The PDK used here is ASAP7 with modified .lib files: the timing, capacitance and power values were changed, while the .lef, .gds and wire RC files are unchanged. All results below are for the modified .lib, and differ from what the original PDK gives.

## src/rtl/lsu_pkg.sv

```systemverilog
// Shared encodings, FSM states and request payload for the load/store unit.
package lsu_pkg;

    localparam int unsigned XLEN = 32;

    localparam logic [1:0] SZ_BYTE = 2'b00;
    localparam logic [1:0] SZ_HALF = 2'b01;
    localparam logic [1:0] SZ_WORD = 2'b10;

    typedef enum logic [1:0] {
        IDLE = 2'b00,
        RD   = 2'b01,
        WR   = 2'b10,
        RSP  = 2'b11
    } lsu_state_t;

    typedef struct packed {
        logic            store;
        logic [1:0]      size;
        logic            is_unsigned;
        logic [1:0]      lane;
        logic [XLEN-1:0] wdata;
    } lsu_req_t;

    // Size 2'b11 is checked like a word access.
    function automatic logic misaligned(input logic [1:0] size, input logic [1:0] lo);
        logic bad;
        case (size)
            SZ_BYTE: bad = 1'b0;
            SZ_HALF: bad = lo[0];
            default: bad = (lo != 2'b00);
        endcase
        return bad;
    endfunction

endpackage

```

## src/rtl/lsu_lane_unit.sv

```systemverilog
// Byte/half lane steering: store merge into a read word and load extraction with extension.
module lsu_lane_unit
    import lsu_pkg::*;
(
    input  logic [1:0]      size,
    input  logic [1:0]      addr,
    input  logic            is_unsigned,
    input  logic [XLEN-1:0] wdata,
    input  logic [XLEN-1:0] rword,
    output logic [XLEN-1:0] merged,
    output logic [XLEN-1:0] ldata
);

    logic [7:0]  byte_v;
    logic [15:0] half_v;
    logic [4:0]  byte_sh;

    always_comb begin
        byte_sh = {addr, 3'b000};
        byte_v  = rword[byte_sh +: 8];
        half_v  = addr[1] ? rword[31:16] : rword[15:0];
        merged  = rword;
        ldata   = rword;
        case (size)
            SZ_BYTE: begin
                merged[byte_sh +: 8] = wdata[7:0];
                ldata = is_unsigned ? {24'h0, byte_v} : {{24{byte_v[7]}}, byte_v};
            end
            SZ_HALF: begin
                if (addr[1]) begin
                    merged[31:16] = wdata[15:0];
                end else begin
                    merged[15:0] = wdata[15:0];
                end
                ldata = is_unsigned ? {16'h0, half_v} : {{16{half_v[15]}}, half_v};
            end
            default: begin
                merged = wdata;
                ldata  = rword;
            end
        endcase
    end

endmodule

```

## src/rtl/load_store_unit.sv

```systemverilog
// Load/store unit: sub-word accesses onto a word-wide memory, RMW for sub-word stores.
// Define LSU_MISALIGN_CHECK_EN to enable misalignment / range error reporting.
module load_store_unit
    import lsu_pkg::*;
#(
    parameter int unsigned MEM_BYTES = 1024
) (
    input  logic            clk,
    input  logic            rst,
    input  logic            req_valid,
    output logic            req_ready,
    input  logic            req_we,
    input  logic [1:0]      req_size,
    input  logic            req_unsigned,
    input  logic [XLEN-1:0] req_addr,
    input  logic [XLEN-1:0] req_wdata,
    output logic            rsp_valid,
    output logic [XLEN-1:0] rsp_rdata,
    output logic            rsp_err,
    output logic            mem_write_en,
    output logic [XLEN-1:0] mem_addr,
    output logic [XLEN-1:0] mem_w_data,
    input  logic [XLEN-1:0] mem_r_data
);

    localparam logic [XLEN-1:0] OFFSET_MASK = XLEN'(MEM_BYTES - 1);
    localparam logic [XLEN-1:0] WORD_MASK   = XLEN'(MEM_BYTES - 4);

    lsu_state_t      state;
    lsu_req_t        req_q;
    logic            wr_q;
    logic            req_err_c;
    logic            sub_word_c;
    logic [XLEN-1:0] word_addr_c;
    logic [XLEN-1:0] merged_c;
    logic [XLEN-1:0] ldata_c;

    // Offset wraps inside the memory; upper bits pass through untouched.
    assign word_addr_c = (req_addr & ~OFFSET_MASK) | (req_addr & WORD_MASK);
    assign sub_word_c  = (req_size == SZ_BYTE) || (req_size == SZ_HALF);

`ifdef LSU_MISALIGN_CHECK_EN
    assign req_err_c = misaligned(req_size, req_addr[1:0]) || (req_addr >= XLEN'(MEM_BYTES));
`else
    assign req_err_c = 1'b0;
`endif

    // A reset landing in the write cycle must not commit the write.
    assign mem_write_en = wr_q & ~rst;

    lsu_lane_unit u_lane (
        .size        (req_q.size),
        .addr        (req_q.lane),
        .is_unsigned (req_q.is_unsigned),
        .wdata       (req_q.wdata),
        .rword       (mem_r_data),
        .merged      (merged_c),
        .ldata       (ldata_c)
    );

    // Sequencer with all outputs registered on the state transitions.
    always_ff @(posedge clk) begin
        if (rst) begin
            state      <= IDLE;
            req_q      <= '0;
            wr_q       <= 1'b0;
            req_ready  <= 1'b1;
            rsp_valid  <= 1'b0;
            rsp_rdata  <= '0;
            rsp_err    <= 1'b0;
            mem_addr   <= '0;
            mem_w_data <= '0;
        end else begin
            case (state)
                IDLE: begin
                    if (req_valid) begin
                        req_ready         <= 1'b0;
                        req_q.store       <= req_we;
                        req_q.size        <= req_size;
                        req_q.is_unsigned <= req_unsigned;
                        req_q.lane        <= req_addr[1:0];
                        req_q.wdata       <= req_wdata;
                        if (req_err_c) begin
                            state     <= RSP;
                            rsp_valid <= 1'b1;
                            rsp_err   <= 1'b1;
                            rsp_rdata <= '0;
                        end else if (req_we && !sub_word_c) begin
                            state      <= WR;
                            wr_q       <= 1'b1;
                            mem_addr   <= word_addr_c;
                            mem_w_data <= req_wdata;
                        end else begin
                            state    <= RD;
                            mem_addr <= word_addr_c;
                        end
                    end
                end
                RD: begin
                    if (req_q.store) begin
                        state      <= WR;
                        wr_q       <= 1'b1;
                        mem_w_data <= merged_c;
                    end else begin
                        state     <= RSP;
                        rsp_valid <= 1'b1;
                        rsp_rdata <= ldata_c;
                        mem_addr  <= '0;
                    end
                end
                WR: begin
                    state      <= RSP;
                    wr_q       <= 1'b0;
                    mem_addr   <= '0;
                    mem_w_data <= '0;
                    rsp_valid  <= 1'b1;
                    rsp_rdata  <= '0;
                end
                default: begin
                    state     <= IDLE;
                    req_ready <= 1'b1;
                    rsp_valid <= 1'b0;
                    rsp_err   <= 1'b0;
                    rsp_rdata <= '0;
                end
            endcase
        end
    end

endmodule

```

## config.mk

```make
export PLATFORM = asap7
export DESIGN_NAME = load_store_unit
export DESIGN_NICKNAME = d
export VERILOG_FILES = /design/src/rtl/lsu_pkg.sv /design/src/rtl/lsu_lane_unit.sv /design/src/rtl/load_store_unit.sv
export SDC_FILE = /design/constraint.sdc
export NUM_CORES = 1
export LEC_CHECK = 0
export BUFFER_PORTS_ARGS = -buffer_cell BUFx2_ASAP7_75t_R
export CORE_UTILIZATION = 55
export CORNER = TC
export DETAILED_ROUTE_END_ITERATION = 8
export PLACE_DENSITY_LB_ADDON = 0.08
export SYNTH_ARGS = -nofsm -noshare
export SYNTH_HDL_FRONTEND = slang
export SYNTH_SLANG_ARGS = --single-unit
export TC_NLDM_LIB_FILES = /design/modified/asap7sc7p5t_AO_RVT_TT_nldm_211120.lib /design/modified/asap7sc7p5t_INVBUF_RVT_TT_nldm_220122.lib /design/modified/asap7sc7p5t_OA_RVT_TT_nldm_211120.lib /design/modified/asap7sc7p5t_SIMPLE_RVT_TT_nldm_211120.lib /design/modified/asap7sc7p5t_SEQ_RVT_TT_nldm_220123.lib
```

## constraint.sdc

```tcl
# times in ps, capacitances in fF
create_clock -name clk -period 520 [get_ports clk]
set_input_delay 78 -clock clk [delete_from_list [all_inputs] [get_ports clk]]
set_output_delay 78 -clock clk [all_outputs]
set_load 3 [all_outputs]
```

## asap7_excerpts/config.mk

```make
# From asap7/config.mk (excerpt)
# A value set with ?= is a default, which the design's own settings replace.
export DONT_USE_CELLS          = *x1p*_ASAP7* *xp*_ASAP7*
export DONT_USE_CELLS          += SDF* ICG*
export IO_PLACER_H             ?= M4
export IO_PLACER_V             ?= M5
export PLACE_DENSITY ?= 0.60
export MIN_ROUTING_LAYER       ?= M2
export MIN_CLK_ROUTING_LAYER   ?= M4
export MAX_ROUTING_LAYER       ?= M7
```

## asap7_excerpts/tech.lef

```lef
# From asap7/lef/asap7_tech_1x_201209.lef (excerpt)
LAYER M2
  TYPE ROUTING ;
  DIRECTION HORIZONTAL ;
  WIDTH 0.018 ;
  PITCH 0.045 0.036 ;
END M2
LAYER M3
  TYPE ROUTING ;
  DIRECTION VERTICAL ;
  PITCH 0.036 ;
  WIDTH 0.018 ;
END M3
LAYER M4
  TYPE ROUTING ;
  DIRECTION HORIZONTAL ;
  PITCH 0.048 ;
  WIDTH 0.024 ;
END M4
LAYER M5
  TYPE ROUTING ;
  DIRECTION VERTICAL ;
  PITCH 0.048 ;
  WIDTH 0.024 ;
END M5
LAYER M6
  TYPE ROUTING ;
  DIRECTION HORIZONTAL ;
  PITCH 0.064 ;
  WIDTH 0.032 ;
END M6
LAYER M7
  TYPE ROUTING ;
  DIRECTION VERTICAL ;
  PITCH 0.064 ;
  WIDTH 0.032 ;
  TYPE ROUTING ;
  DIRECTION VERTICAL ;
END M7
# From asap7/lef/asap7sc7p5t_28_R_1x_220121a.lef (excerpt)
SITE asap7sc7p5t
  CLASS CORE ;
  SIZE 0.054 BY 0.270 ;
END asap7sc7p5t
```

## asap7_excerpts/setRC.tcl

```tcl
# From asap7/setRC.tcl (excerpt)
# kohm/um and fF/um, for estimates until the routed wires are extracted.
set_layer_rc -layer M2 -resistance 4.62311E-02 -capacitance 1.84542E-01
set_layer_rc -layer M3 -resistance 3.63251E-02 -capacitance 1.53955E-01
set_layer_rc -layer M4 -resistance 2.03083E-02 -capacitance 1.89434E-01
set_layer_rc -layer M5 -resistance 1.93005E-02 -capacitance 1.71593E-01
set_layer_rc -layer M6 -resistance 1.18619E-02 -capacitance 1.76146E-01
set_layer_rc -layer M7 -resistance 1.25311E-02 -capacitance 1.47030E-01
set_wire_rc -signal -resistance 3.23151E-02 -capacitance 1.73323E-01
set_wire_rc -clock -resistance 5.13971E-02 -capacitance 1.44549E-01
```

## asap7_excerpts/modified/cells.lib

```liberty
/* modified .lib (not the original values) */
/* An excerpt, not the whole library; the values are the modified ones that the flow read. It holds,
   for a selection of cell families, the type with the most total area after synthesis of the first
   run. It also covers part of the worst setup path after layout of the first run. Delay tables are
   given for some arcs of that path, cut to the rows and columns near its slews and loads. Where
   several tables fit an arc's edges, the slowest sets its delay; tables that set no delay on this
   path are left out. Further tables are examples, with their first few index points only. All files
   have the units and conditions of the first. Other cells, attributes and tables are omitted. */
/* /design/modified/asap7sc7p5t_AO_RVT_TT_nldm_211120.lib (modified) */
library (asap7sc7p5t_AO_RVT_TT_nldm_211120) {
  delay_model : table_lookup;
  capacitive_load_unit (1,ff);
  leakage_power_unit : "1pW";
  time_unit : "1ps";
  voltage_unit : "1V";
  nom_voltage : 0.7;
  lu_table_template (delay_template_7x7_x1) {
    variable_1 : input_net_transition;
    variable_2 : total_output_net_capacitance;
  }
  power_lut_template (power_template_7x7_x1) {
    variable_1 : input_transition_time;
    variable_2 : total_output_net_capacitance;
  }
  cell (AOI211x1_ASAP7_75t_R) {
    area : 0.17496;
    leakage_power () {
      value : 140.195;
    }
    pin (Y) {
      direction : output;
      function : "(!A1 * !B * !C) + (!A2 * !B * !C)";
      internal_power () {
        related_pin : "C";
        when : "(!A1 * !A2 * !B)";
        rise_power (power_template_7x7_x1) {
          index_1 ("5, 10, 20");
          index_2 ("0.72, 1.44");
          values ( \
            "0.305188, 0.309193", \
            "0.297724, 0.301589", \
            "0.291546, 0.295715" \
          );
        }
      }
    }
    pin (A1) {
      direction : input;
      capacitance : 0.739217;
    }
    pin (A2) {
      direction : input;
      capacitance : 0.814552;
    }
    pin (B) {
      direction : input;
      capacitance : 0.792605;
    }
    pin (C) {
      direction : input;
      capacitance : 0.867771;
    }
  }
  cell (AOI221x1_ASAP7_75t_R) {
    area : 0.20412;
    pin (Y) {
      direction : output;
      function : "(!A1 * !B1 * !C) + (!A1 * !B2 * !C) + (!A2 * !B1 * !C) + (!A2 * !B2 * !C)";
      timing () {
        related_pin : "B2";
        timing_sense : negative_unate;
        timing_type : combinational;
        when : "(A1 * !A2 * B1 * !C)";
        cell_rise (delay_template_7x7_x1) {
          index_1 ("5, 10, 20");
          index_2 ("0.72, 1.44");
          values ( \
            "21.4745, 28.1599", \
            "23.6595, 30.3706", \
            "27.7641, 34.5408" \
          );
        }
      }
    }
    pin (A1) {
      direction : input;
      capacitance : 0.794049;
    }
    pin (A2) {
      direction : input;
      capacitance : 0.751916;
    }
    pin (B1) {
      direction : input;
      capacitance : 0.793764;
    }
    pin (B2) {
      direction : input;
      capacitance : 0.756995;
    }
    pin (C) {
      direction : input;
      capacitance : 0.782329;
    }
  }
}
/* /design/modified/asap7sc7p5t_INVBUF_RVT_TT_nldm_220122.lib (modified) */
library (asap7sc7p5t_INVBUF_RVT_TT_nldm_211120) {
  lu_table_template (delay_template_7x7_x1) {
    variable_1 : input_net_transition;
    variable_2 : total_output_net_capacitance;
  }
  cell (BUFx10_ASAP7_75t_R) {
    area : 0.20412;
    pin (Y) {
      direction : output;
      function : "A";
      timing () {
        related_pin : "A";
        timing_sense : positive_unate;
        timing_type : combinational;
        cell_rise (delay_template_7x7_x1) {
          index_1 ("20, 40, 80");
          index_2 ("23.04, 46.08");
          values ( \
            "61.6867, 79.8135", \
            "73.126, 91.368", \
            "89.8179, 108.101" \
          );
        }
      }
    }
    pin (A) {
      direction : input;
      capacitance : 1.13452;
    }
  }
  cell (BUFx2_ASAP7_75t_R) {
    area : 0.0729;
    leakage_power () {
      value : 140.519;
    }
    pin (Y) {
      direction : output;
      function : "A";
    }
    pin (A) {
      direction : input;
      capacitance : 0.502222;
    }
  }
  cell (BUFx6f_ASAP7_75t_R) {
    area : 0.1458;
    pin (Y) {
      direction : output;
      function : "A";
      timing () {
        related_pin : "A";
        timing_sense : positive_unate;
        timing_type : combinational;
        cell_fall (delay_template_7x7_x1) {
          index_1 ("20, 40, 80, 160");
          index_2 ("11.52, 23.04, 46.08");
          values ( \
            "50.1339, 62.472, 86.0344", \
            "61.6418, 74.0812, 97.6124", \
            "77.6014, 90.363, 114.05", \
            "99.5383, 112.878, 136.703" \
          );
        }
      }
    }
    pin (A) {
      direction : input;
      capacitance : 1.1307;
    }
  }
  cell (INVx1_ASAP7_75t_R) {
    area : 0.04374;
    leakage_power () {
      value : 75.2034;
    }
    pin (Y) {
      direction : output;
      function : "!A";
      timing () {
        related_pin : "A";
        timing_sense : negative_unate;
        timing_type : combinational;
        cell_rise (delay_template_7x7_x1) {
          index_1 ("5, 10");
          index_2 ("0.72, 1.44, 2.88");
          values ( \
            "10.7752, 15.3524, 24.2978", \
            "13.571, 18.1208, 27.0081" \
          );
        }
      }
    }
    pin (A) {
      direction : input;
      capacitance : 0.68812;
    }
  }
}
/* /design/modified/asap7sc7p5t_OA_RVT_TT_nldm_211120.lib (modified) */
library (asap7sc7p5t_OA_RVT_TT_nldm_211120) {
  lu_table_template (delay_template_7x7_x1) {
    variable_1 : input_net_transition;
    variable_2 : total_output_net_capacitance;
  }
  power_lut_template (power_template_7x7_x1) {
    variable_1 : input_transition_time;
    variable_2 : total_output_net_capacitance;
  }
  cell (OA21x2_ASAP7_75t_R) {
    area : 0.10206;
    leakage_power () {
      value : 193.826;
    }
    pin (Y) {
      direction : output;
      function : "(A1 * B) + (A2 * B)";
      timing () {
        related_pin : "A1";
        timing_sense : positive_unate;
        timing_type : combinational;
        cell_fall (delay_template_7x7_x1) {
          index_1 ("40, 80, 160");
          index_2 ("1.44, 2.88");
          values ( \
            "48.6806, 53.9608", \
            "59.0412, 64.6577", \
            "74.1908, 80.1885" \
          );
        }
      }
      internal_power () {
        related_pin : "B";
        when : "(!A1 * A2)";
        rise_power (power_template_7x7_x1) {
          index_1 ("5, 10");
          index_2 ("1.44, 2.88");
          values ( \
            "0.205958, 0.215911", \
            "0.201568, 0.21122" \
          );
        }
      }
    }
    pin (A1) {
      direction : input;
      capacitance : 0.715542;
    }
    pin (A2) {
      direction : input;
      capacitance : 0.754509;
    }
    pin (B) {
      direction : input;
      capacitance : 0.738724;
    }
  }
}
/* /design/modified/asap7sc7p5t_SIMPLE_RVT_TT_nldm_211120.lib (modified) */
library (asap7sc7p5t_SIMPLE_RVT_TT_nldm_211120) {
  lu_table_template (delay_template_7x7_x1) {
    variable_1 : input_net_transition;
    variable_2 : total_output_net_capacitance;
  }
  cell (AND3x1_ASAP7_75t_R) {
    area : 0.08748;
    leakage_power () {
      value : 185.398;
    }
    pin (Y) {
      direction : output;
      function : "(A * B * C)";
      timing () {
        related_pin : "A";
        timing_sense : positive_unate;
        timing_type : combinational;
        cell_rise (delay_template_7x7_x1) {
          index_1 ("5, 10");
          index_2 ("0.72, 1.44");
          values ( \
            "38.1116, 44.6929", \
            "40.3663, 47.0299" \
          );
        }
      }
    }
    pin (A) {
      direction : input;
      capacitance : 0.607448;
    }
    pin (B) {
      direction : input;
      capacitance : 0.569605;
    }
    pin (C) {
      direction : input;
      capacitance : 0.568859;
    }
  }
  cell (NAND2x1_ASAP7_75t_R) {
    area : 0.08748;
    leakage_power () {
      value : 94.8849;
    }
    pin (Y) {
      direction : output;
      function : "(!A) + (!B)";
    }
    pin (A) {
      direction : input;
      capacitance : 0.891165;
    }
    pin (B) {
      direction : input;
      capacitance : 0.891298;
    }
  }
  cell (NAND3x1_ASAP7_75t_R) {
    area : 0.16038;
    pin (Y) {
      direction : output;
      function : "(!A) + (!B) + (!C)";
      timing () {
        related_pin : "B";
        timing_sense : negative_unate;
        timing_type : combinational;
        cell_rise (delay_template_7x7_x1) {
          index_1 ("40, 80, 160");
          index_2 ("2.88, 5.76, 11.52");
          values ( \
            "44.4347, 59.636, 89.5098", \
            "60.6977, 79.132, 109.592", \
            "83.7226, 109.068, 147.928" \
          );
        }
      }
    }
    pin (A) {
      direction : input;
      capacitance : 1.16422;
    }
    pin (B) {
      direction : input;
      capacitance : 1.1343;
    }
    pin (C) {
      direction : input;
      capacitance : 1.0872;
    }
  }
  cell (NOR2x1_ASAP7_75t_R) {
    area : 0.08748;
    leakage_power () {
      value : 128.018;
    }
    pin (Y) {
      direction : output;
      function : "(!A * !B)";
      timing () {
        related_pin : "B";
        timing_sense : negative_unate;
        timing_type : combinational;
        cell_fall (delay_template_7x7_x1) {
          index_1 ("40, 80, 160, 320");
          index_2 ("1.44, 2.88");
          values ( \
            "33.0807, 44.2853", \
            "43.8732, 59.3264", \
            "58.8989, 79.923", \
            "79.5725, 107.628" \
          );
        }
      }
    }
    pin (A) {
      direction : input;
      capacitance : 1.00136;
    }
    pin (B) {
      direction : input;
      capacitance : 1.01718;
    }
  }
  cell (OR3x1_ASAP7_75t_R) {
    area : 0.08748;
    leakage_power () {
      value : 179.791;
    }
    pin (Y) {
      direction : output;
      function : "(A) + (B) + (C)";
      timing () {
        related_pin : "A";
        timing_sense : positive_unate;
        timing_type : combinational;
        cell_rise (delay_template_7x7_x1) {
          index_1 ("5, 10, 20");
          index_2 ("0.72, 1.44");
          values ( \
            "26.6094, 32.73", \
            "29.9608, 36.0698", \
            "35.7108, 41.8346" \
          );
        }
      }
    }
    pin (A) {
      direction : input;
      capacitance : 0.757132;
    }
    pin (B) {
      direction : input;
      capacitance : 0.707919;
    }
    pin (C) {
      direction : input;
      capacitance : 0.708285;
    }
  }
  cell (TIELOx1_ASAP7_75t_R) {
    area : 0.04374;
    leakage_power () {
      value : 3.52641;
    }
    pin (L) {
      direction : output;
      function : "0";
    }
  }
  cell (XNOR2x2_ASAP7_75t_R) {
    area : 0.16038;
    leakage_power () {
      value : 326.421;
    }
    pin (Y) {
      direction : output;
      function : "(A * B) + (!A * !B)";
      timing () {
        related_pin : "A";
        timing_sense : positive_unate;
        timing_type : combinational;
        when : "B";
        cell_rise (delay_template_7x7_x1) {
          index_1 ("5, 10");
          index_2 ("1.44, 2.88, 5.76");
          values ( \
            "33.5162, 39.1725, 48.8862", \
            "35.2833, 40.9389, 50.6546" \
          );
        }
      }
    }
    pin (A) {
      direction : input;
      capacitance : 1.03101;
    }
    pin (B) {
      direction : input;
      capacitance : 0.996769;
    }
  }
}
/* /design/modified/asap7sc7p5t_SEQ_RVT_TT_nldm_220123.lib (modified) */
library (asap7sc7p5t_SEQ_RVT_TT_nldm_220123) {
  lu_table_template (delay_template_7x7) {
    variable_1 : input_net_transition;
    variable_2 : total_output_net_capacitance;
  }
  power_lut_template (passive_power_template_7x1) {
    variable_1 : input_transition_time;
  }
  cell (DFFHQNx1_ASAP7_75t_R) {
    area : 0.2916;
    leakage_power () {
      value : 234.332;
    }
    pin (QN) {
      direction : output;
      function : "IQN";
      timing () {
        related_pin : "CLK";
        timing_sense : non_unate;
        timing_type : rising_edge;
        cell_fall (delay_template_7x7) {
          index_1 ("20, 40");
          index_2 ("2.88, 5.76, 11.52");
          values ( \
            "78.6638, 93.9524, 119.332", \
            "85.586, 100.877, 126.275" \
          );
        }
      }
    }
    pin (CLK) {
      direction : input;
      capacitance : 0.579178;
      internal_power () {
        when : "(!D * !QN)";
        fall_power (passive_power_template_7x1) {
          index_1 ("5, 10, 20");
          values ( \
            "0.883709, 0.878424, 0.869339" \
          );
        }
      }
    }
    pin (D) {
      direction : input;
      capacitance : 0.681763;
    }
    ff (IQN,IQNN) {
      clocked_on : "CLK";
      next_state : "!D";
    }
  }
}
```

(results with the modified .lib)
The excerpt's cells in the synthesized netlist of the first run
cells by type
  cell type                      count  total area (um^2)
  DFFHQNx1                       137    39.949
  OA21x2                         96     9.798
  AOI211x1                       49     8.573
  AND3x1                         70     6.124
  NAND2x1                        66     5.774
  INVx1                          119    5.205
  AOI221x1                       22     4.491
  BUFx2                          60     4.374
  NOR2x1                         32     2.799
  OR3x1                          24     2.100
  BUFx6f                         8      1.166
  NAND3x1                        1      0.160
  XNOR2x2                        1      0.160
  TIELOx1                        1      0.044
  types not in the excerpt (22)  214    23.488
  all cells                      900    114.205

Cell delays on the worst setup path of the routed design of the first run
Loads are pin plus wire capacitance. Wire resistance can move a delay away from a plain table lookup.

launch
  path kind = register to register
  launch clock arrival = 165.9 ps

arc by arc
  cell type  arc      edge in and out  input wire delay (ps)  slew at the input (ps)  fanout  load capacitance (fF)  cell delay (ps)  output arrival (ps)
  DFFHQNx1   CLK->QN  rise->fall       0.0                    33.1                    3       5.58                   97.4             263.3
  BUFx6f     A->Y     fall->fall       0.2                    65.7                    13      13.31                  73.2             336.7
  NAND3x1    B->Y     fall->rise       1.8                    41.3                    3       3.47                   48.0             386.5
  BUFx10     A->Y     rise->rise       0.3                    59.4                    44      43.60                  84.2             470.9
  NOR2x1     B->Y     rise->fall       32.9                   137.7                   2       1.72                   58.4             562.3
  OA21x2     A1->Y    fall->fall       0.2                    65.7                    1       0.81                   52.9             615.4
  AOI221x1   B2->Y    fall->rise       0.1                    16.8                    1       0.85                   27.7             643.1

end of the path
  arrival time = 643.2 ps
  data required time = 659.5 ps
  setup slack = 16.3 ps

(results with the modified .lib)
==> reports/results.tsv, run 1 <==
stage	metric	value	unit
status	status	finished clean	
worst_setup_path	required	659	ps
sta	fmax	1.985	GHz
global_route	grt_pass1_vias	8753	
final_layout	fin_util	69.97	%
worst_setup_path	critPathTopFamily	buffers and inverters	
worst_setup_path	arrival	643	ps
synthesis	syn_area_per_cell	0.1269	um2
power	p_leak	0.1485	uW
clocking	clock_latency	168	ps
sta	fin_crit_sh	96.87	%
synthesis	synth_area	114.2	um2
sta	slew_violations	0	
die	die_y	16.41	um
die	die_w	16.41	um
final_layout	fill_cells	1086	
die	core_region_area	205.5	um2
worst_setup_path	cp_slowest_cell	DFFHQNx1	
final_layout	final_common_cell	BUFx2	
placed_design	place_hpwl	2068	um
worst_setup_path	cp-end-kind	flip-flop	
synthesis	synth_seq_cells	137	
final_layout	seq_area	39.96	um2
route	avgRoutedWirePerCell	2.267	um
clocking	cts_buffer_depth	2	
final_layout	synthToLayoutAreaGrowth	25.93	%
power	power.internal	1175	uW
final_layout	final_cell_mix	BUFx2, DFFHQNx1, INVx1	
sta	skew	9.700	ps
global_route	grt_pass1_wl	4424	um
power	power_switching	421.2	uW
clocking	postCtsSetupBuffers	0	
final_layout	antennaDiodeCount	0	
clocking	clock_sinks	137	
final_layout	fin_area	143.8	um2
worst_setup_path	crit_chain	BUFx6f -> NAND3x1 -> BUFx10 -> NOR2x1 -> OA21x2 -> AOI221x1	
clocking	htree_num_levels	4	
placed_design	placed_cell_area	128.8	um2
worst_setup_path	path_class	reg2reg	
die	die_area	269.3	um2
route	ant_nets	0	
sta	final-hold-violation-count	0	
placed_design	gp_congestion	0.5770	
global_route	grt_max_degree	49	
synthesis	synth_ff_type	DFFHQNx1	
sta	hold_slack	5.188	ps
sta	setup_viol	0	
die	ioPinCount	203	
sta	setup-tns-final	0	ps
die	initial_utilization	55.56	%
worst_setup_path	crit_fanout	44	
synthesis	netlist_instances	900	
hold_path	min_path_type	in2reg	
route	m2Wirelength	1121	um
route	drc	0	
route	via_count	9580	
power	ir_drop	4.001	mV
power	power_frac_comb	29.5	%
power	p_clk_share	31.7	%
final_layout	fin_nets	1279	
final_layout	final_layout_size_suffix_gt1_share	47.94	%
die	row_count	53	
worst_setup_path	max_stage_delay	97	ps
global_route	grt-ovfl-total	0	
power	p_sw_share	26.38	%
synthesis	synth.distinct_cells	36	
power	powerDensity	11100	nW/um2
route	wl_m4	350	um
sta	rsz0062_at_grt	no	
clocking	cts_tree	done	
worst_setup_path	crit_path_start_kind	flip-flop	
clocking	numCtsBuffers	17	
clocking	cts.clk_slew.worst_paths	33	ps
sta	worst_pin_slew	227.2	ps
job	maxCapViolations	0	
route	firstDrtPassIters	4	
placed_design	numPortBuffers	199	
final_layout	multi_input_area	61.59	um2
power	seqPwrFrac	38.8	%
route	drt_wl_total	2936	um
route	vias_per_cell	7.398	
synthesis	ys_async_sr_fraction	0	%
clocking	root_buffer	BUFx4	
worst_setup_path	cp_num_buf_inv	2	
sta	slew-limit-headroom	29.01	%
global_route	track_usage	13.03	%
synthesis	yosys_warnings	1	
synthesis	seq_area_frac_synth	34.98	%
route	wl_m3	1354	um
route	dr.first_iter.drc_count	182	
sta	fin_crit	503.7	ps
[layer usage]
metal	vias up	global-route usage [%]	part of all wire, %
M1	3682	-	-
M2	5063	31.61	38
M3	709	24.50	46
M4	126	4.341	12
M5	0	3.447	3.7
M6	0	0	0
M7	-	0	0
[power groups by stage]
stage               logic (uW)  registers, uW  clock network (uW)
floorplan                  368            632                   0
global placement           450            642                   0
detailed placement         451            641                   0
CTS                        467            619                 507
global route               488            622                 518
finish                     471            620                 505
[synthesized netlist by cell type, types with 2 or more instances]
cell type | instances | area share [%]
AND3x1 | 70 | 5.4
NAND2x1 | 66 | 5.1
BUFx6f | 8 | 1.0
INVx1 | 119 | 4.6
OA21x2 | 96 | 8.6
OAI21x1 | 11 | 1.1
OA211x2 | 45 | 4.6
BUFx4f | 3 | 0.31
BUFx3 | 14 | 1.1
AND2x2 | 11 | 0.84
OR3x1 | 24 | 1.8
BUFx2 | 60 | 3.8
AO32x1 | 7 | 0.71
DFFHQNx1 | 137 | 35
AO21x1 | 60 | 4.6
AOI221x1 | 22 | 3.9
OA221x2 | 7 | 1.4
OA222x2 | 8 | 1.2
AOI22x1 | 8 | 1.0
AOI211x1 | 49 | 7.5
INVx3 | 3 | 0.19
OR4x1 | 2 | 0.18
AOI21x1 | 9 | 0.92
AO22x1 | 2 | 0.23
OR2x2 | 17 | 1.3
NOR2x1 | 32 | 2.5
[timing repair]
action | 4_1_cts | 5_1_grt
endpoints found under the setup margin | 0 | 11
hold buffers | 90 | 15
resized for setup | 0 | 3
hold endpoints to repair | 80 | 15
[registers in the layout, summed over array words and instances (netlist names)]
register,count
state,2
req_ready,1
rsp_valid,1
rsp_rdata,32
wr_q,1
mem_w_data,32
req_q,38
mem_addr,30
[final cells by class]
cell class,instances,area share [%]
tap,106,2.149
multi-input combinational,554,42.82
inverter,123,3.883
clock inverter,8,1.024
timing repair buffer,340,18.18
sequential,137,27.79
tie,3,0.09124
clock buffer,24,4.065
[metrics by stage]
step	setup WS, ps	total power (uW)	cells
finish	16.29	1596	1295
CTS	18.81	1594	1280
floorplan	75.93	1000	902
detailed placement	24.62	1093	1158
global placement	35.04	1091	1158
global route	3.682	1628	1295
[final timing paths]
kind	depth (start not counted)	slack, ps	endpoint	startpoint
setup / recovery	6	16	mem_w_data[3]$_SDFFE_PP0P_	state[1]$_SDFFE_PP0P_
hold / removal	4	5	rsp_rdata[21]$_SDFFE_PP0P_	mem_r_data[21]
setup reg to reg	6	16	mem_w_data[3]$_SDFFE_PP0P_	state[1]$_SDFFE_PP0P_
hold reg to reg	1	82	mem_w_data[26]$_SDFFE_PP0P_	mem_w_data[26]$_SDFFE_PP0P_
[cell families (layout without fill, tap and decap cells)]
kind of cell	Yosys count	after routing	share of synthesized area, %
and+or+nand+nor	226	226	17.49
xor gates and xnor gates	2	2	0.2809
other	1	3	0.03830
buffers and inverters	208	495	11.08
AOI/OAI and AO/OA	326	326	36.13
DFF	137	137	34.98
[worst register-to-register path, stage by stage (launching register included)]
cell and delay [ps]:
DFFHQNx1 97, BUFx6f 73, NAND3x1 50, BUFx10 84, NOR2x1 91, OA21x2 53, AOI221x1 28
(Power assumes the default switching activity.)
==> run 2: changes to the inputs <==
--- a/config.mk
+++ b/config.mk
@@ -5,10 +5,10 @@
 export SDC_FILE = /design/constraint.sdc
 export NUM_CORES = 1
 export LEC_CHECK = 0
-export BUFFER_PORTS_ARGS = -buffer_cell BUFx2_ASAP7_75t_R
 export CORE_UTILIZATION = 55
 export CORNER = TC
 export DETAILED_ROUTE_END_ITERATION = 8
+export DONT_BUFFER_PORTS = 1
 export PLACE_DENSITY_LB_ADDON = 0.08
 export SYNTH_ARGS = -nofsm -noshare
 export SYNTH_HDL_FRONTEND = slang
==> constraint.sdc (replaced) <==
# times in ps, capacitances in fF
create_clock -name clk -period 470 [get_ports clk]
set_input_delay 70.5 -clock clk [delete_from_list [all_inputs] [get_ports clk]]
set_output_delay 70.5 -clock clk [all_outputs]
set_load 3 [all_outputs]
(results with the modified .lib)
==> reports/results.tsv, run 2 (synthesized netlist as in run 1, its figures left out) <==
stage	metric	value	unit
status	status	finished with violations	
worst_setup_path	r2r_slack	4	ps
status	violations	hold timing	
power	ir_drop	3.887	mV
placed_design	place_hpwl	2116	um
sta	fin_crit_sh	99.16	%
worst_setup_path	rr_startpoint	req_q[33]$_SDFFE_PP0P_	
die	row_count	53	
clocking	clock_latency	168	ps
sta	fin_crit	466.1	ps
final_layout	largest_register_ffs	38	
final_layout	instances_no_fill	1192	
route	wl_m3	1466	um
worst_setup_path	required	609	ps
final_layout	fin_area	134.9	um2
global_route	grt_pass1_wl	4572	um
placed_design	gp_congestion	0.6049	
final_layout	top_regs	req_q x38, mem_w_data x32, rsp_rdata x32	
clocking	cts.clk_slew.worst_paths	32	ps
final_layout	antennaDiodeCount	0	
sta	slew_violations	0	
global_route	track_usage	13.64	%
route	vias_per_cell	7.727	
route	ant_nets	0	
route	firstDrtPassIters	4	
die	die_y	16.41	um
die	core_region_area	205.5	um2
placed_design	placed_cell_area	114.5	um2
clocking	cts_buffer_depth	2	
placed_design	numPortBuffers	0	
clocking	htree_num_levels	4	
power	p_leak	0.1381	uW
route	drc	0	
final_layout	final_layout_size_suffix_gt1_share	43.55	%
final_layout	largest_register	req_q	
hold_path	hold-path-cell-count	1	
final_layout	fin_util	65.61	%
clocking	clock_sinks	137	
clocking	root_buffer	BUFx4	
placed_design	dpl.cell_count	962	
global_route	grt_max_degree	83	
worst_setup_path	arrival	606	ps
die	die_area	269.3	um2
final_layout	final_cell_mix	BUFx2, DFFHQNx1, INVx1	
sta	final-hold-violation-count	71	
route	m2Wirelength	1130	um
global_route	grt_pass1_vias	8585	
route	drt_wl_total	3104	um
final_layout	fin_nets	1176	
route	avgRoutedWirePerCell	2.604	um
worst_setup_path	rr_endpoint	rsp_rdata[22]$_SDFFE_PP0P_	
worst_setup_path	crit_path_start_kind	flip-flop	
die	initial_utilization	55.56	%
final_layout	fill_cells	1033	
power	powerDensity	12270	nW/um2
sta	slew-limit-headroom	51.69	%
global_route	grt-ovfl-total	0	
sta	setup_viol	0	
route	dr.first_iter.drc_count	188	
clocking	cts_tree	done	
job	maxCapViolations	0	
final_layout	synthToLayoutAreaGrowth	18.08	%
route	wl_m4	385	um
worst_setup_path	reg2reg_depth	6	
final_layout	final_common_cell	BUFx2	
sta	hold_slack	-95.30	ps
sta	worst_pin_slew	154.6	ps
route	via_count	9211	
hold_path	hp-start	rst	
worst_setup_path	path_class	reg2reg	
hold_path	min_path_type	in2reg	
die	ioPinCount	203	
sta	skew	10.59	ps
clocking	numCtsBuffers	17	
worst_setup_path	crit_fanout	16	
sta	fmax	2.146	GHz
worst_setup_path	cp-end-kind	flip-flop	
hold_path	hold_end	mem_w_data[18]$_SDFFE_PP0P_	
die	die_w	16.41	um
run 2: worst max-delay path, stage by stage, from the launching register on:
cell	delay, ps
DFFHQNx2	104
BUFx3	65
AO21x1	41
AND3x1	35
OR4x2	87
BUFx6f	59
AOI211x1	40
run 2: cell type report:
cell class	instances	area, um2	share of cell area, %
sequential	137	39.99	29.66
clock buffer	22	4.622	3.427
multi-input combinational	555	61.79	45.82
tie	3	0.1312	0.09731
clock inverter	10	0.8456	0.6271
tap	106	3.091	2.292
timing repair buffer	236	18.81	13.95
inverter	123	5.570	4.130
run 2: worst max path at each step:
stage / start / to / cells after the start
floorplan: req_q[33]$_SDFFE_PP0P_ / rsp_rdata[10]$_SDFFE_PP0P_ / 7
global placement: state[1]$_SDFFE_PP0P_ / mem_w_data[13]$_SDFFE_PP0P_ / 5
detailed placement: state[1]$_SDFFE_PP0P_ / mem_w_data[14]$_SDFFE_PP0P_ / 5
CTS: req_q[33]$_SDFFE_PP0P_ / mem_w_data[15]$_SDFFE_PP0P_ / 6
global route: state[0]$_SDFFE_PP0P_ / mem_w_data[0]$_SDFFE_PP0P_ / 7
finish: req_q[33]$_SDFFE_PP0P_ / rsp_rdata[22]$_SDFFE_PP0P_ / 6
run 2: power by group:
group / total [uW] / internal (uW) / switching (uW)
clock: 469 / 302 / 167
sequential: 688 / 648 / 40.3
combinational: 497 / 251 / 245
run 2: layer usage:
metal / global-route usage [%] / part of all wire [%] / vias to the layer above
M2: 31.26 / 36 / 4930
M7: 0 / 0 / -
M4: 4.784 / 12 / 125
M5: 4.014 / 3.9 / 0
M6: 0 / 0 / 0
M1: - / - / 3478
M3: 26.65 / 47 / 678
run 2: through the flow:
step	TNS (ps)	total power (uW)	setup WS (ps)
6_report	0	1654	3.930
5_1_grt	-7.145	1687	-5.566
4_1_cts	0	1641	0.02354
3_5_place_dp	-384.6	1142	-42.58
3_3_place_gp	-246.1	1137	-27.30
2_1_floorplan	0	1107	25.93
run 2: what timing repair did:
action | in CTS | in global routing
resized for setup | 8 | 8
endpoints found under the setup margin | 21 | 49
pin swaps | 0 | 4
gates cloned | 0 | 1
setup buffers | 0 | 3
hold endpoints to repair | 137 | 75
hold buffers | 176 | 18
==> run 3: changes to the inputs <==
--- a/config.mk
+++ b/config.mk
@@ -5,6 +5,9 @@
 export SDC_FILE = /design/constraint.sdc
 export NUM_CORES = 1
 export LEC_CHECK = 0
+export ABC_AREA = 1
+export CAP_MARGIN = 10
+export CORE_MARGIN = 1
 export CORE_UTILIZATION = 55
 export CORNER = TC
 export DETAILED_ROUTE_END_ITERATION = 8
(results with the modified .lib)
==> reports/results.tsv, run 3 <==
stage	metric	value	unit
die	die_w	16.93	um
route	vias_per_cell	7.098	
global_route	grt-ovfl-total	0	
global_route	use_m2	30.09	%
worst_setup_path	rr_startpoint	req_q[33]$_SDFFE_PP0P_	
route	via_count	10235	
power	powerDensity	12150	nW/um2
status	status	finished with violations	
clocking	htree_num_levels	4	
global_route	use_m4	4.729	%
global_route	track_usage	13.40	%
synthesis	synthSimpleGateAreaFrac	23.33	%
final_layout	final_layout_size_suffix_gt1_share	32.31	%
synthesis	synth_compound_area_share	31.85	%
synthesis	synth_top_area_cell	DFFHQNx1	
global_route	grt_pass1_vias	9162	
worst_setup_path	crit_chain	BUFx6f -> NAND2x2 -> INVx2 -> OAI21x1 -> AND2x2 -> OAI21x1 -> AOI21x1	
die	ioPinCount	203	
sta	hold_slack	1.743	ps
synthesis	synth.distinct_cells	25	
synthesis	synth_most_common_cell	INVx1	
route	drc	0	
placed_design	placed_cell_area	125.6	um2
final_layout	top_regs	req_q x38, mem_w_data x32, rsp_rdata x32	
worst_setup_path	max_stage_delay	91	ps
sta	final-hold-violation-count	0	
sta	setup-tns-final	-2.064	ps
final_layout	largest_register	req_q	
die	die_y	16.93	um
final_layout	synthToLayoutAreaGrowth	23.06	%
sta	fin_crit_sh	100.4	%
synthesis	synth_seq_cells	137	
worst_setup_path	crit_fanout	21	
worst_setup_path	crit_path_frequent_cell	OAI21x1	
worst_setup_path	cp-end-kind	flip-flop	
placed_design	dpl.cell_count	1173	
synthesis	synth_ff_type	DFFHQNx1	
final_layout	fin_nets	1424	
hold_path	hold-path-cell-count	6	
placed_design	numPortBuffers	0	
sta	setup_viol	1	
final_layout	antennaDiodeCount	0	
clocking	numCtsBuffers	17	
hold_path	min_path_type	in2reg	
final_layout	largest_register_ffs	38	
worst_setup_path	path_class	reg2reg	
placed_design	place_hpwl	2249	um
die	row_count	54	
route	drt_wl_total	3302	um
power	p_leak	0.1498	uW
die	core_region_area	216.5	um2
worst_setup_path	crit_path_start_kind	flip-flop	
job	maxCapViolations	0	
clocking	clock_latency	171	ps
route	dr.first_iter.drc_count	217	
final_layout	final_cell_mix	BUFx2, INVx1, NAND2x1	
status	violations	setup timing	
die	die_area	286.6	um2
synthesis	synth_area_leaders	DFFHQNx1, NAND2x1, OAI21x1	
worst_setup_path	r2r_slack	-2	ps
sta	rsz0062_at_grt	yes	
global_route	grt_pass1_wl	4846	um
worst_setup_path	reg2reg_depth	7	
synthesis	synth_area	122.6	um2
hold_path	hp-start	mem_r_data[9]	
route	avgRoutedWirePerCell	2.290	um
hold_path	hold_end	rsp_rdata[1]$_SDFFE_PP0P_	
synthesis	seq_area_frac_synth	32.59	%
sta	fin_crit	472.1	ps
synthesis	yosys.area_share.adder	0	%
final_layout	instances_no_fill	1442	
worst_setup_path	required	624	ps
synthesis	synthDominantCellAreaShare	32.59	%
sta	layout_setup_ws	-2.064	ps
sta	fmax	2.118	GHz
synthesis	netlist_instances	1087	
sta	worst_pin_slew	230.3	ps
synthesis	synth_comb_area_leader	compound AO/OA/AOI/OAI gates	
clocking	cts.clk_slew.worst_paths	36	ps
global_route	top_usage_layer	M2	
synthesis	syn_area_per_cell	0.1128	um2
placed_design	gp_congestion	0.6112	
final_layout	final_common_cell	BUFx2	
worst_setup_path	arrival	626	ps
sta	slew_violations	0	
synthesis	ys_async_sr_fraction	0	%
synthesis	synth_common_cells	INVx1, NAND2x1, DFFHQNx1, AO21x1, OAI21x1	
synthesis	synth_xor_area_share	0	%
clocking	cts_tree	done	
sta	skew	10.69	ps
clocking	root_buffer	BUFx4	
clocking	clock_sinks	137	
synthesis	yosys_warnings	1	
clocking	cts_buffer_depth	2	
route	firstDrtPassIters	4	
worst_setup_path	cp_slowest_cell	DFFHQNx2	
global_route	grt_max_degree	36	
global_route	use_m3	27.11	%
route	ant_nets	0	
power	ir_drop	3.709	mV
die	initial_utilization	56.62	%
worst_setup_path	rr_endpoint	mem_w_data[15]$_SDFFE_PP0P_	
sta	slew-limit-headroom	28.05	%
final_layout	fin_area	150.9	um2
-- run 3: how the worst max path moves through the flow --
stage / startpoint / to / slack (ps)
floorplan: state[0]$_SDFFE_PP0P_ / wr_q$_SDFFE_PP0P_ / 1
global placement: req_q[33]$_SDFFE_PP0P_ / mem_w_data[15]$_SDFFE_PP0P_ / -25
detailed placement: req_q[33]$_SDFFE_PP0P_ / mem_w_data[15]$_SDFFE_PP0P_ / -35
global route: req_q[33]$_SDFFE_PP0P_ / mem_w_data[15]$_SDFFE_PP0P_ / -11
finish: req_q[33]$_SDFFE_PP0P_ / mem_w_data[15]$_SDFFE_PP0P_ / -2
CTS: req_q[33]$_SDFFE_PP0P_ / rsp_rdata[5]$_SDFFE_PP0P_ / 0.7
-- run 3: report_power, final --
| group | switching (uW) | internal, uW | total (uW) |
|---|---|---|---|
| Sequential | 32.0 | 675 | 707 |
| Clock | 197 | 258 | 455 |
| Combinational | 372 | 299 | 671 |
-- run 3: routing by layer --
metal / part of all wire (%) / up-vias / routed length (um)
M5: 3.4 / 0 / 113
M4: 13 / 127 / 439
M2: 35 / 5430 / 1143
M3: 49 / 741 / 1606
M1: - / 3937 / -
M6: 0 / 0 / 0
M7: 0 / - / 0
-- run 3: repair_timing --
item / 4_1_cts / 5_1_grt
gates resized for setup: 3 / 16
hold endpoints to repair: 136 / 59
setup buffers: 0 / 3
endpoints found under the setup margin: 39 / 63
pin swaps: 1 / 2
hold buffers: 199 / 33
gates cloned: 0 / 2
-- run 3: worst max-delay path: cells and delay by family (launching register included) --
| kind | cells | cell delay, ps |
|---|---|---|
| AO/OA/AOI/OAI | 3 | 125 |
| buffers and inverters | 2 | 108 |
| flip-flops | 1 | 91 |
| AND/OR/NAND/NOR | 2 | 127 |
-- run 3: cell families after synthesis --
group	after synthesis
other	1
AND/OR/NAND/NOR	317
buffers and inverters	276
flip-flops	137
AO/OA/AOI/OAI	356
-- run 3: layout make-up --
class                           count  area [um2]
Tie cell                            3      0.1312
Clock buffer                       18       3.572
Inverter                          199       8.967
Multi-Input combinational cell    673       68.12
Sequential cell                   137       39.98
Timing Repair inverter              1     0.05832
Tap cell                          108       3.149
Timing Repair Buffer              289       23.58
Clock inverter                     14       3.310
Fill cell                        1129       65.65
-- run 3: through the flow --
| stage | total power (uW) | setup WS, ps | utilization [%] |
|---|---|---|---|
| finish | 1833 | -2.064 | 69.68 |
| CTS | 1806 | 0.7417 | 67.96 |
| global route | 1874 | -10.87 | 69.68 |
| floorplan | 1257 | 0.9694 | - |
| detailed placement | 1329 | -34.66 | 58.02 |
| global placement | 1327 | -25.01 | 58.02 |
